[src/rtl/ksa32_result_stage.sv]
// Registered output stage for the 32-bit Kogge-Stone adder: 2-entry skid buffer with
// valid/ready handshake, zero flag, and saturating result/carry/overflow statistics.
module ksa32_result_stage #(
  parameter int WIDTH = 32,
  parameter int CNT_W = 16
) (
  input  logic             clk,
  input  logic             rst,
  input  logic             in_valid,
  output logic             in_ready,
  input  logic [WIDTH-1:0] in_sum,
  input  logic             in_cout,
  input  logic             in_ovf,
  output logic             out_valid,
  input  logic             out_ready,
  output logic [WIDTH-1:0] out_sum,
  output logic             out_cout,
  output logic             out_ovf,
  output logic             out_zero,
  input  logic             clr_stats,
  output logic [CNT_W-1:0] res_count,
  output logic [CNT_W-1:0] cout_count,
  output logic [CNT_W-1:0] ovf_count,
  output logic             ovf_sticky
);

  typedef struct packed {
    logic [WIDTH-1:0] sum;
    logic             cout;
    logic             ovf;
    logic             zero;
  } entry_t;

  entry_t main_reg, main_next;
  entry_t skid_reg, skid_next;
  entry_t in_entry;
  logic   main_valid_reg, main_valid_next;
  logic   skid_valid_reg, skid_valid_next;
  logic   in_ready_reg;
  logic   acc, take;

  assign acc      = in_valid & in_ready_reg;
  assign take     = main_valid_reg & out_ready;
  assign in_entry = '{sum: in_sum, cout: in_cout, ovf: in_ovf, zero: (in_sum == '0)};

  always_comb begin
    main_next       = main_reg;
    main_valid_next = main_valid_reg;
    skid_next       = skid_reg;
    skid_valid_next = skid_valid_reg;
    if (take && skid_valid_reg) begin
      main_next       = skid_reg;
      skid_valid_next = 1'b0;
    end else if (acc && (!main_valid_reg || take)) begin
      main_next       = in_entry;
      main_valid_next = 1'b1;
    end else if (take) begin
      main_valid_next = 1'b0;
    end
    // Skid only fills when main is occupied and stalled; in_ready guarantees it is empty.
    if (acc && main_valid_reg && !take) begin
      skid_next       = in_entry;
      skid_valid_next = 1'b1;
    end
  end

  always_ff @(posedge clk or posedge rst) begin
    if (rst) begin
      main_reg       <= '0;
      skid_reg       <= '0;
      main_valid_reg <= 1'b0;
      skid_valid_reg <= 1'b0;
      in_ready_reg   <= 1'b1;
    end else begin
      main_reg       <= main_next;
      skid_reg       <= skid_next;
      main_valid_reg <= main_valid_next;
      skid_valid_reg <= skid_valid_next;
      in_ready_reg   <= !skid_valid_next;
    end
  end

  assign in_ready  = in_ready_reg;
  assign out_valid = main_valid_reg;
  assign out_sum   = main_reg.sum;
  assign out_cout  = main_reg.cout;
  assign out_ovf   = main_reg.ovf;
  assign out_zero  = main_reg.zero;

  // Counter 0: every accept, 1: accepts with carry-out, 2: accepts with overflow.
  logic [2:0]         cnt_inc;
  logic [3*CNT_W-1:0] cnt_flat;
  assign cnt_inc = {in_ovf, in_cout, 1'b1};

  generate
    for (genvar gi = 0; gi < 3; gi++) begin : g_cnt
      logic [CNT_W-1:0] cnt_reg;
      always_ff @(posedge clk or posedge rst) begin
        if (rst) begin
          cnt_reg <= '0;
        end else if (clr_stats) begin
          cnt_reg <= '0;
        end else if (acc && cnt_inc[gi] && (cnt_reg != {CNT_W{1'b1}})) begin
          cnt_reg <= cnt_reg + 1'b1;
        end
      end
      assign cnt_flat[gi*CNT_W +: CNT_W] = cnt_reg;
    end
  endgenerate

  assign res_count  = cnt_flat[0*CNT_W +: CNT_W];
  assign cout_count = cnt_flat[1*CNT_W +: CNT_W];
  assign ovf_count  = cnt_flat[2*CNT_W +: CNT_W];

  logic sticky_reg;
  always_ff @(posedge clk or posedge rst) begin
    if (rst) begin
      sticky_reg <= 1'b0;
    end else if (clr_stats) begin
      sticky_reg <= 1'b0;
    end else if (acc && in_ovf) begin
      sticky_reg <= 1'b1;
    end
  end
  assign ovf_sticky = sticky_reg;

endmodule

[config.mk]
export PLATFORM = ihp-sg13g2
export DESIGN_NAME = ksa32_result_stage
export DESIGN_NICKNAME = d
export VERILOG_FILES = /design/src/rtl/ksa32_result_stage.sv
export SDC_FILE = /design/constraint.sdc
export NUM_CORES = 1
export LEC_CHECK = 0
export BUFFER_PORTS_ARGS = -buffer_cell sg13g2_buf_2
export CAP_MARGIN = 20
export CORE_ASPECT_RATIO = 1.25
export CORE_UTILIZATION = 55
export DETAILED_ROUTE_END_ITERATION = 16
export GPL_TIMING_DRIVEN = 0
export PLACE_DENSITY = 0.81
export SYNTH_ARGS = -nofsm -noshare
export SYNTH_HDL_FRONTEND = slang
export SYNTH_SLANG_ARGS = --single-unit
[constraint.sdc]
create_clock -name clk -period 3.9 [get_ports clk]
set_input_delay 0.78 -clock clk [delete_from_list [all_inputs] [get_ports clk]]
set_output_delay 0.78 -clock clk [all_outputs]
set_load 0.05 [all_outputs]
; After elaboration in Yosys (flattened, before gate mapping)
; Cells that the tools add are included.
[classes]
n_addsub = 3
eq_ne = 3
n_mux = 14
bitwise = 3
n_reduce_logical = 21
[ops]
columns = operator, count
row1 = two-way mux 16 bit, 6
row2 = two-way mux 35 bit, 2
row3 = "adder 16 x 1 -> 16 bit, second input constant", 3
row4 = "!= test 16 bit, second input constant", 3
row5 = zero test 32 bit, 1
row6 = nonzero test 2 bit, 6
row7 = logical AND 1 bit, 9
row8 = two-way mux 1 bit, 6
row9 = zero test 1 bit, 3
row10 = AND 1 bit, 2
row11 = AND reduction 2 bit, 1
row12 = logical OR 1 bit, 1
row13 = inverter 1 bit, 1
[totals]
regBits = 122
out_inout_bits = 86

; Longest topological paths before layout
; Gate-level depths: netlist (run 1).
[logic_depth]
word_depth = 5
depth_mapped = 7
ltp_nobuf = 4

; Least setup slack after synthesis (run 1)
; Ideal clock, no wire load.
[synth_path]
kind = in2reg
from = input in_ovf
to = register g_cnt[2].cnt_reg[14], in the netlist ovf_count[14]
setup_ns = 0.138
arrival_ns = 1.476
t_required_ns = 3.762
slack_ns = 2.285
cell_stages = 6
n_path_buf = 2
path_cell_list = buf_8 > nand3b_1 > buf_2 > nor3_2 > nand3_1 > a221oi_1
[synth_between]
elab_chain_len = 3
[synth_rtl]
columns = element, line_no
row1 = from (decl), 13  ; input logic in_ovf,
row2 = logical AND 1 bit (2 in a row), 103  ; end else if (acc && cnt_inc[gi] && (cnt_reg != {CNT_W{1'b1}})) begin
row3 = nonzero test 2 bit (no line), -
row4 = to (signal assigned), 104  ; cnt_reg <= cnt_reg + 1'b1;
row5 = to (decl), 97  ; logic [CNT_W-1:0] cnt_reg;
; No other way between the ends.
; A chain may end at the register's enable or synchronous reset.

; Worst setup path in the final report (run 1)
[layout_path]
from = input in_valid
to = register skid_reg[18] (netlist name)
[layout_between]
elab_chain_len = 3
[layout_rtl]
columns = element, line_no
row1 = from (decl), 9  ; input logic in_valid,
row2 = AND 1 bit, 42  ; assign acc = in_valid & in_ready_reg;
row3 = logical AND 1 bit (2 in a row), 61  ; if (acc && main_valid_reg && !take) begin
row4 = to (signal assigned), 76  ; skid_reg <= skid_next;
row5 = to (decl), 35  ; entry_t skid_reg, skid_next;
; No other way between the ends.

==> results of run 1 <==
-- logic make-up (layout without fill, tap and decap cells) --
logic type / count (synthesis) / in the layout
and+or+nand+nor: 263 / 263
DFF: 122 / 122
muxes: 51 / 51
AOI/OAI and AO/OA: 85 / 85
buffers and inverters: 53 / 273
-- layout make-up --
type                    instances  area share
plain buffers                  37      0.0224
clock buffers                  49       0.111
clock inverters                 6     0.00241
inverters                      16     0.00644
multi-input cells             399       0.311
flip-flops and latches        122       0.442
repair buffers                165       0.105
-- per-stage QoR --
step	worst slack, ps	power (uW)	hold WS, ps	cells
CTS	2250	4960	276	794
finish	2230	4960	273	794
floorplan	823	2930	260	574
detailed placement	1870	3230	269	739
global placement	41.9	3180	263	696
global route	2160	5110	290	794
-- synthesized netlist by cell type, drive strengths merged --
| master | n | area (sq um) |
|---|---|---|
| dfrbpq | 122 | 5980 |
| nand2 | 81 | 588 |
| mux2 | 51 | 925 |
| buf | 37 | 303 |
| a22oi | 35 | 380 |
| nor2 | 33 | 243 |
| a21oi | 32 | 290 |
| nor3 | 27 | 267 |
| nor2b | 22 | 203 |
| nand3 | 19 | 172 |
| nand4 | 19 | 207 |
| inv | 16 | 87.1 |
| nor4 | 16 | 185 |
| and4 | 15 | 218 |
| and2 | 10 | 90.7 |
| o21ai | 10 | 90.7 |
| and3 | 7 | 88.9 |
| or2 | 5 | 47.2 |
| a21o | 4 | 50.8 |
| a221oi | 4 | 58.1 |
| nand2b | 3 | 27.2 |
| nand3b | 3 | 38.1 |
| or3 | 2 | 25.4 |
| or4 | 1 | 14.5 |
-- final timing paths --
path                                       endpoint  slack (ps)  depth (start not counted)               startpoint
hold / removal                 out_cout$_DFFE_PP0P_         270                          2  skid_reg[2]$_DFFE_PP0P_
min in group asynchronous  skid_reg[16]$_DFFE_PP0P_         960                          4                      rst
setup / recovery           skid_reg[18]$_DFFE_PP0P_        2230                          8                 in_valid
setup reg to reg            out_sum[20]$_DFFE_PP0P_        2480                          7       in_ready$_DFF_PP1_
max in group asynchronous  skid_reg[14]$_DFFE_PP0P_        2360                          6                      rst
hold reg to reg                out_cout$_DFFE_PP0P_         270                          2  skid_reg[2]$_DFFE_PP0P_
-- worst min-delay path, stage by stage, from the launching register on --
cell and delay [ps]:
dfrbpq_1 170, nand2_1 30, nand2_1 40
-- routing by layer --
metal   vias to the layer above  share of wire  global-route usage
Metal5                        -        0.00045                   0
Metal4                        2          0.046             0.00361
Metal1                     2597              -                   -
Metal3                      195           0.41               0.155
Metal2                     2507           0.55               0.296
-- layout by cell type (no fill, tap or decap) --
master	n
inv_1	22
a22oi_1	35
buf_1	69
or4_1	1
nor2b_2	1
or2_2	1
or2_1	4
a21oi_1	32
nor4_2	1
mux2_1	51
and2_1	10
nor3_2	3
and3_1	7
nand3_1	19
and4_1	15
dfrbpq_1	122
o21ai_1	10
nand4_1	19
nor2b_1	21
nor2_2	1
or3_1	2
nand2_1	81
a221oi_1	4
nand2b_1	3
nand3b_1	3
nor3_1	24
buf_2	132
nor2_1	32
buf_16	16
buf_8	34
a21o_1	4
nor4_1	15
-- report_power, final --
group / total (uW) / internal, uW / switching [uW]
combinational: 931 / 335 / 595
clock: 1710 / 1220 / 494
sequential: 2310 / 2180 / 130
==> impl_metrics.json, run 1 <==
{
  "cts_buffers": 49,
  "end_kind": "flop",
  "crit_family": "buffers and inverters",
  "n_antenna_cell": 0,
  "synthSimpleGateAreaFrac": 0.228,
  "track_usage": 0.109,
  "crit_type": "input port to flop",
  "clk_pin_slew_ps": 20,
  "ir_drop_mv": 9.69,
  "setup-violations-final": 0,
  "slowest_stage": "buf_1",
  "path_max_fanout": 8,
  "clock_latency_ps": 360,
  "grt_max_degree": 17,
  "status": "finished, violations left",
  "violations": "fanout limit",
  "cp_slowest_stage_delay_ps": 220,
  "crit_top_cell": "buf_2",
  "vias": 5301,
  "cts_setup_buffers": 0,
  "place_area_sq_um": 12000,
  "drv_fanout": 1,
  "drive_gt1_frac": 0.238,
  "boundaryPins": 125,
  "worst_pin_slew_ps": 313,
  "ctsHtreeMaxLevel": 5,
  "p_leak_uw": 0.431,
  "grt_pass1_vias": 5371,
  "period_share": 0.428,
  "wl_metal3_microns": 9920,
  "syn_area_sq_um": 10600,
  "place_hpwl_microns": 17900,
  "drtIter0Drc": 331,
  "fp-row-count": 40,
  "ys.warnings.count": 1,
  "worstSetupStartpointType": "input port",
  "crit_required_ps": 4140,
  "wl_metal2_microns": 13300,
  "drc": 0,
  "die_h_microns": 190,
  "rsz0062_at_grt": "false",
  "fin_util": 0.726,
  "initial_core_util": 0.567,
  "ys_seq_area_frac": 0.565,
  "syn2layout_area_growth_pct": 27.9,
  "ys_ff_latch": 122,
  "timing.final.max_slew_violations": 0,
  "antenna_found_initial": 0,
  "wire_per_inst_microns": 30.7,
  "dr.pass1.iters": 4,
  "synth_mux_area_frac": 0.0875,
  "cts_max_path_buffers": 3,
  "fillers": 779,
  "n_tap_cell": 0,
  "multiInputGateArea_sq_um": 4210,
  "synth.distinct_cells": 31,
  "overflow": 0,
  "die_area_sq_um": 30200,
  "cts_sinks": 122,
  "synth_xor_area_frac": 0,
  "synthesis.nets": 613,
  "cts_hold_buf": 0,
  "clockRootBuffer": "buf_8",
  "finalHoldViolCount": 0,
  "largest_reg_flops": 35,
  "metal4_wirelength_microns": 1110,
  "powerDensity_nw_per_um2": 366,
  "viasPerCell": 6.68,
  "min_period_ps": 1670,
  "worst_clock_skew_ps": 5.72,
  "nets": 829,
  "crit_buf_inv": 4,
  "core_area_sq_um": 18700,
  "crit_chain": "buf_2, nor2b_2, nand2_1, nor2_1, buf_2, buf_2, buf_1, mux2_1",
  "worstHoldPathType": "flop to flop",
  "finalInstanceArea_sq_um": 13500,
  "finalSetupTns_ps": 0,
  "grt_pass1_wl_microns": 38000,
  "cts_resized": 0,
  "slew-limit-headroom": 0.875,
  "die_x_microns": 159,
  "synth_comb_area_leader": "simple AND/OR/NAND/NOR gates",
  "syn_inst": 574,
  "ant_nets": 0,
  "clock.fmax_mhz": 599,
  "gp_congestion": 0.528,
  "tritoncts": "built",
  "syn_avg_cell_area_sq_um": 18.4,
  "synth_compound_area_frac": 0.0822,
  "seq_area_sq_um": 5980,
  "io_buffer_count": 122,
  "cp.arrival_ps": 1910,
  "wl_microns": 24300,
  "drv_cap": 0
}
Note: power is estimated with default switching activity, not from simulation.
==> inputs of run 2 (changes only) <==
- CORE_UTILIZATION: 55 -> 50
- PLACE_DENSITY: 0.81 -> 0.78
- clock period: 3.9 -> 1.35 ns (I/O delays scaled with it)
==> impl_metrics.json, run 2 (synthesized netlist as in run 1, its figures left out) <==
{
  "combPwrFrac": 0.188,
  "drv_fanout": 1,
  "layout_common_cells": "144 x buf_2, 120 x dfrbpq_1, 81 x nand2_1",
  "crit_family": "simple AND/OR/NAND/NOR gates",
  "ant_nets": 0,
  "seq_area_sq_um": 5980,
  "holdCritStartpoint": "out_ready",
  "crit_required_ps": 1570,
  "syn2layout_area_growth_pct": 28.6,
  "power.internal_uw": 10800,
  "period_share": 0.940,
  "viasPerCell": 6.59,
  "cp_slowest_stage_delay_ps": 230,
  "violations": "fanout limit",
  "fin_util": 0.661,
  "clockRootBuffer": "buf_8",
  "worst_clock_skew_ps": 4.72,
  "grt_pass1_vias": 5252,
  "wire_per_inst_microns": 30.3,
  "final_common_cell": "buf_2",
  "tritoncts": "built",
  "drtIter0Drc": 291,
  "critPathLaunch": "res_count[2]$_DFFE_PP0P_",
  "n_antenna_cell": 0,
  "grt_pass1_wl_microns": 37100,
  "crit_chain": "nand4_1, buf_2, nor3_1, buf_2, buf_2, nand3_1, a221oi_1",
  "timing.final.max_slew_violations": 0,
  "track_usage": 0.0994,
  "worst_pin_slew_ps": 312,
  "cp.arrival_ps": 1490,
  "nets": 832,
  "wl_metal2_microns": 13300,
  "p_clk_frac": 0.344,
  "slowest_stage": "dfrbpq_1",
  "powerDensity_nw_per_um2": 1050,
  "worstSetupStartpointType": "flop",
  "crit_type": "flop to flop",
  "wl_microns": 24100,
  "finalHoldViolCount": 0,
  "ctsHtreeMaxLevel": 5,
  "clock_latency_ps": 360,
  "slew-limit-headroom": 0.876,
  "vias": 5253,
  "end_kind": "flop",
  "die_h_microns": 198,
  "place_hpwl_microns": 18100,
  "n_tap_cell": 0,
  "p_leak_uw": 0.538,
  "initial_core_util": 0.514,
  "status": "finished, violations left",
  "overflow": 0,
  "wl_metal3_microns": 9790,
  "core_area_sq_um": 20600,
  "gp_congestion": 0.533,
  "rsz0062_at_grt": "false",
  "fin_cells": 797,
  "antenna_found_initial": 0,
  "crit_top_cell": "buf_2",
  "cts_hold_buf": 0,
  "multiInputGateArea_sq_um": 4220,
  "die_area_sq_um": 32600,
  "setup-violations-final": 0,
  "min_period_ps": 1270,
  "dr.pass1.iters": 5,
  "die_x_microns": 165,
  "fp-row-count": 42,
  "metal4_wirelength_microns": 1060,
  "p_sw_uw": 3480,
  "boundaryPins": 125,
  "drc": 0,
  "fillers": 975,
  "path_max_fanout": 8,
  "clock.fmax_mhz": 788,
  "drv_cap": 0,
  "dpl.cell_count": 739,
  "crit_buf_inv": 3,
  "largest_reg_flops": 35,
  "cts_max_path_buffers": 3,
  "worstHoldPathType": "input port to flop",
  "grt_max_degree": 17,
  "p_sw_frac": 0.244,
  "cts_sinks": 122,
  "clk_pin_slew_ps": 20,
  "cts_buffers": 49,
  "hold_ws_ps": 112,
  "ir_drop_mv": 15.9,
  "pwr-share-seq": 0.468,
  "io_buffer_count": 122,
  "reg2reg_from": "res_count[2]$_DFFE_PP0P_",
  "drive_gt1_frac": 0.258
}
==> run 2: area by class of cell <==
| class | count | share of cell area |
|---|---|---|
| timing repair buffer | 168 | 0.108 |
| clock buffer | 49 | 0.111 |
| multi-input combinational | 399 | 0.310 |
| buffer | 37 | 0.0225 |
| inverter | 16 | 0.00680 |
| sequential | 122 | 0.440 |
| clock inverter | 6 | 0.00240 |
==> run 2: final timing paths <==
check | end | slack, ps | cells after the start
worst max-delay path | res_count[14]$_DFFE_PP0P_ | 80 | 7
worst min-delay path | skid_valid_reg$_DFF_PP0_ | 110 | 2
worst max register to register | res_count[14]$_DFFE_PP0P_ | 80 | 7
worst min register to register | out_sum[28]$_DFFE_PP0P_ | 280 | 2
max in group asynchronous | ovf_count[0]$_DFFE_PP0P_ | 460 | 5
min in group asynchronous | skid_reg[31]$_DFFE_PP0P_ | 280 | 3
==> run 2: layer usage <==
metal   track usage  share of wire  up-vias
Metal1            -              -     2605
Metal2        0.263           0.55     2451
Metal3        0.143           0.41      193
Metal4      0.00232          0.044        4
Metal5            0        0.00021        -
==> run 2: timing repair <==
item,4_1_cts,5_1_grt
setup buffers,0,3
resized for setup,5,12
setup endpoints to repair,5,45
==> run 2: per-stage QoR <==
stage	worst slack (ps)	power, uW	TNS, ps	instance area [sq um]
final	81.5	14300	0	13600
after detailed placement	-200	9380	-7350	12000
after global placement	-72.9	9180	-489	11700
after floorplan	43.6	8440	0	10600
after CTS	5.18	14300	0	13500
after global routing	3.30	14800	0	13600
==> run 2: worst reg2reg max path, stage delays in order (launching register included) <==
cell and delay [ps]:
dfrbpq_1 230, nand4_1 140, buf_2 120, nor3_1 110, buf_2 120, buf_2 120, nand3_1 120, a221oi_1 160
==> run 2: power by group through the flow <==
stage	Clock, uW	Sequential, uW	Combinational [uW]
after global routing	5130	6770	2880
after CTS	4950	6690	2690
after floorplan	0	7380	1060
after global placement	0	6670	2510
after detailed placement	0	6720	2660
final	4920	6700	2690
==> inputs of run 3 (changes only) <==
- BUFFER_PORTS_ARGS: -buffer_cell sg13g2_buf_2 -> -buffer_cell sg13g2_buf_4
==> impl_metrics.json, run 3 (synthesized netlist as in run 1, its figures left out) <==
{
  "p_leak_uw": 0.518,
  "fin_cells": 795,
  "syn2layout_area_growth_pct": 35.0,
  "final_common_cell": "buf_4",
  "drtIter0Drc": 310,
  "cts_sinks": 122,
  "ant_nets": 0,
  "clk_pin_slew_ps": 20,
  "initial_core_util": 0.514,
  "slew-limit-headroom": 0.885,
  "layout_common_cells": "126 x buf_4, 122 x dfrbpq_1, 81 x nand2_1",
  "worstSetupStartpointType": "flop",
  "drive_gt1_frac": 0.258,
  "grt_max_degree": 17,
  "status": "finished, violations left",
  "clock.fmax_mhz": 788,
  "tritoncts": "built",
  "crit_required_ps": 1580,
  "dr.pass1.iters": 4,
  "drv_cap": 0,
  "antenna_found_initial": 0,
  "ir_drop_mv": 20.9,
  "drc": 0,
  "fillers": 921,
  "overflow": 0,
  "viasPerCell": 6.62,
  "finalHoldViolCount": 0,
  "core_area_sq_um": 20600,
  "cts_max_path_buffers": 3,
  "die_x_microns": 165,
  "path_max_fanout": 8,
  "setup_slack_ps": 80.2,
  "min_period_ps": 1270,
  "cp.arrival_ps": 1500,
  "period_share": 0.941,
  "die_h_microns": 198,
  "wl_microns": 24000,
  "setup-violations-final": 0,
  "clockRootBuffer": "buf_8",
  "cts_buffers": 49,
  "crit_type": "flop to flop",
  "worstHoldPathType": "input port to flop",
  "largest_reg_flops": 35,
  "grt_pass1_wl_microns": 37000,
  "n_antenna_cell": 0,
  "gp_congestion": 0.532,
  "wire_per_inst_microns": 30.2,
  "clock_latency_ps": 370,
  "cts_hold_buf": 0,
  "min_path_cells": 2,
  "n_tap_cell": 0,
  "worst_clock_skew_ps": 9.05,
  "end_kind": "flop",
  "boundaryPins": 125,
  "violations": "fanout limit",
  "drv_fanout": 1,
  "holdCritStartpoint": "in_sum[17]",
  "min_to": "skid_reg[20]$_DFFE_PP0P_",
  "timing.final.max_slew_violations": 0,
  "powerDensity_nw_per_um2": 1020,
  "rsz0062_at_grt": "false",
  "reg2reg_from": "res_count[0]$_DFFE_PP0P_",
  "place_hpwl_microns": 17900,
  "dp_slack_ps": -185,
  "track_usage": 0.0994,
  "grt_pass1_vias": 5284,
  "die_area_sq_um": 32600,
  "worst_pin_slew_ps": 287,
  "r2r_slack_ps": 80,
  "dpl.cell_count": 739,
  "fp-row-count": 42,
  "r2r-end": "res_count[9]$_DFFE_PP0P_",
  "nets": 830,
  "io_buffer_count": 122,
  "ctsHtreeMaxLevel": 5,
  "ff2ff_path_depth": 7,
  "vias": 5265
}
run 3: power by group:
| part | switching [uW] | internal (uW) | total (uW) |
|---|---|---|---|
| Clock | 1380 | 3520 | 4900 |
| Combinational | 1690 | 1220 | 2910 |
| Sequential | 408 | 6310 | 6720 |
| Total | 3480 | 11000 | 14500 |
run 3: layout make-up:
class                           instances  area (sq um)  share of cell area
Buffer                                 36           303              0.0212
Clock buffer                           49          1500               0.105
Clock inverter                          6          32.7             0.00229
Inverter                               16          92.5             0.00648
Multi-Input combinational cell        399          4220               0.295
Sequential cell                       122          5980               0.419
Timing Repair Buffer                  167          2150               0.151
run 3: worst max path at each step:
stage | startpoint | end | slack (ps) | depth (start not counted)
after floorplan | cout_count[3]$_DFFE_PP0P_ | cout_count[10]$_DFFE_PP0P_ | 40 | 4
after global placement | in_valid | cout_count[10]$_DFFE_PP0P_ | -40 | 6
after detailed placement | in_valid | skid_reg[7]$_DFFE_PP0P_ | -190 | 8
after CTS | in_ready$_DFF_PP1_ | out_sum[6]$_DFFE_PP0P_ | 2 | 7
after global routing | in_ready$_DFF_PP1_ | ovf_count[14]$_DFFE_PP0P_ | 7 | 7
final | res_count[0]$_DFFE_PP0P_ | res_count[9]$_DFFE_PP0P_ | 80 | 7
run 3: per-layer routing:
layer	share of wire	track usage	up-vias	wire, microns
Metal4	0.032	0	0	774
Metal3	0.41	0.144	126	9920
Metal1	-	-	2594	-
Metal5	0	0	-	0
Metal2	0.55	0.265	2545	13300
run 3: what timing repair did:
item,in CTS,in global routing
setup endpoints to repair,5,60
resized for setup,4,14
setup buffers,0,2
pin swaps,0,3
run 3: per-stage QoR:
stage | power [uW] | utilization | TNS (ps) | instance area, sq um | hold WS, ps
after CTS | 14600 | 0.691 | 0 | 14200 | 87.2
after floorplan | 8440 | - | 0 | 10600 | 260
after detailed placement | 9620 | 0.616 | -5980 | 12700 | 267
final | 14500 | 0.694 | 0 | 14300 | 103
after global routing | 15000 | 0.694 | 0 | 14300 | 69.4
after global placement | 9440 | 0.600 | -63.6 | 12400 | 266
run 3: worst max-delay path, cell delays in order (launching register included):
cell	delay, ps
dfrbpq_1	250
nand4_1	110
buf_2	140
nor3_1	110
buf_2	120
buf_2	120
nand4_1	150
a21oi_1	120
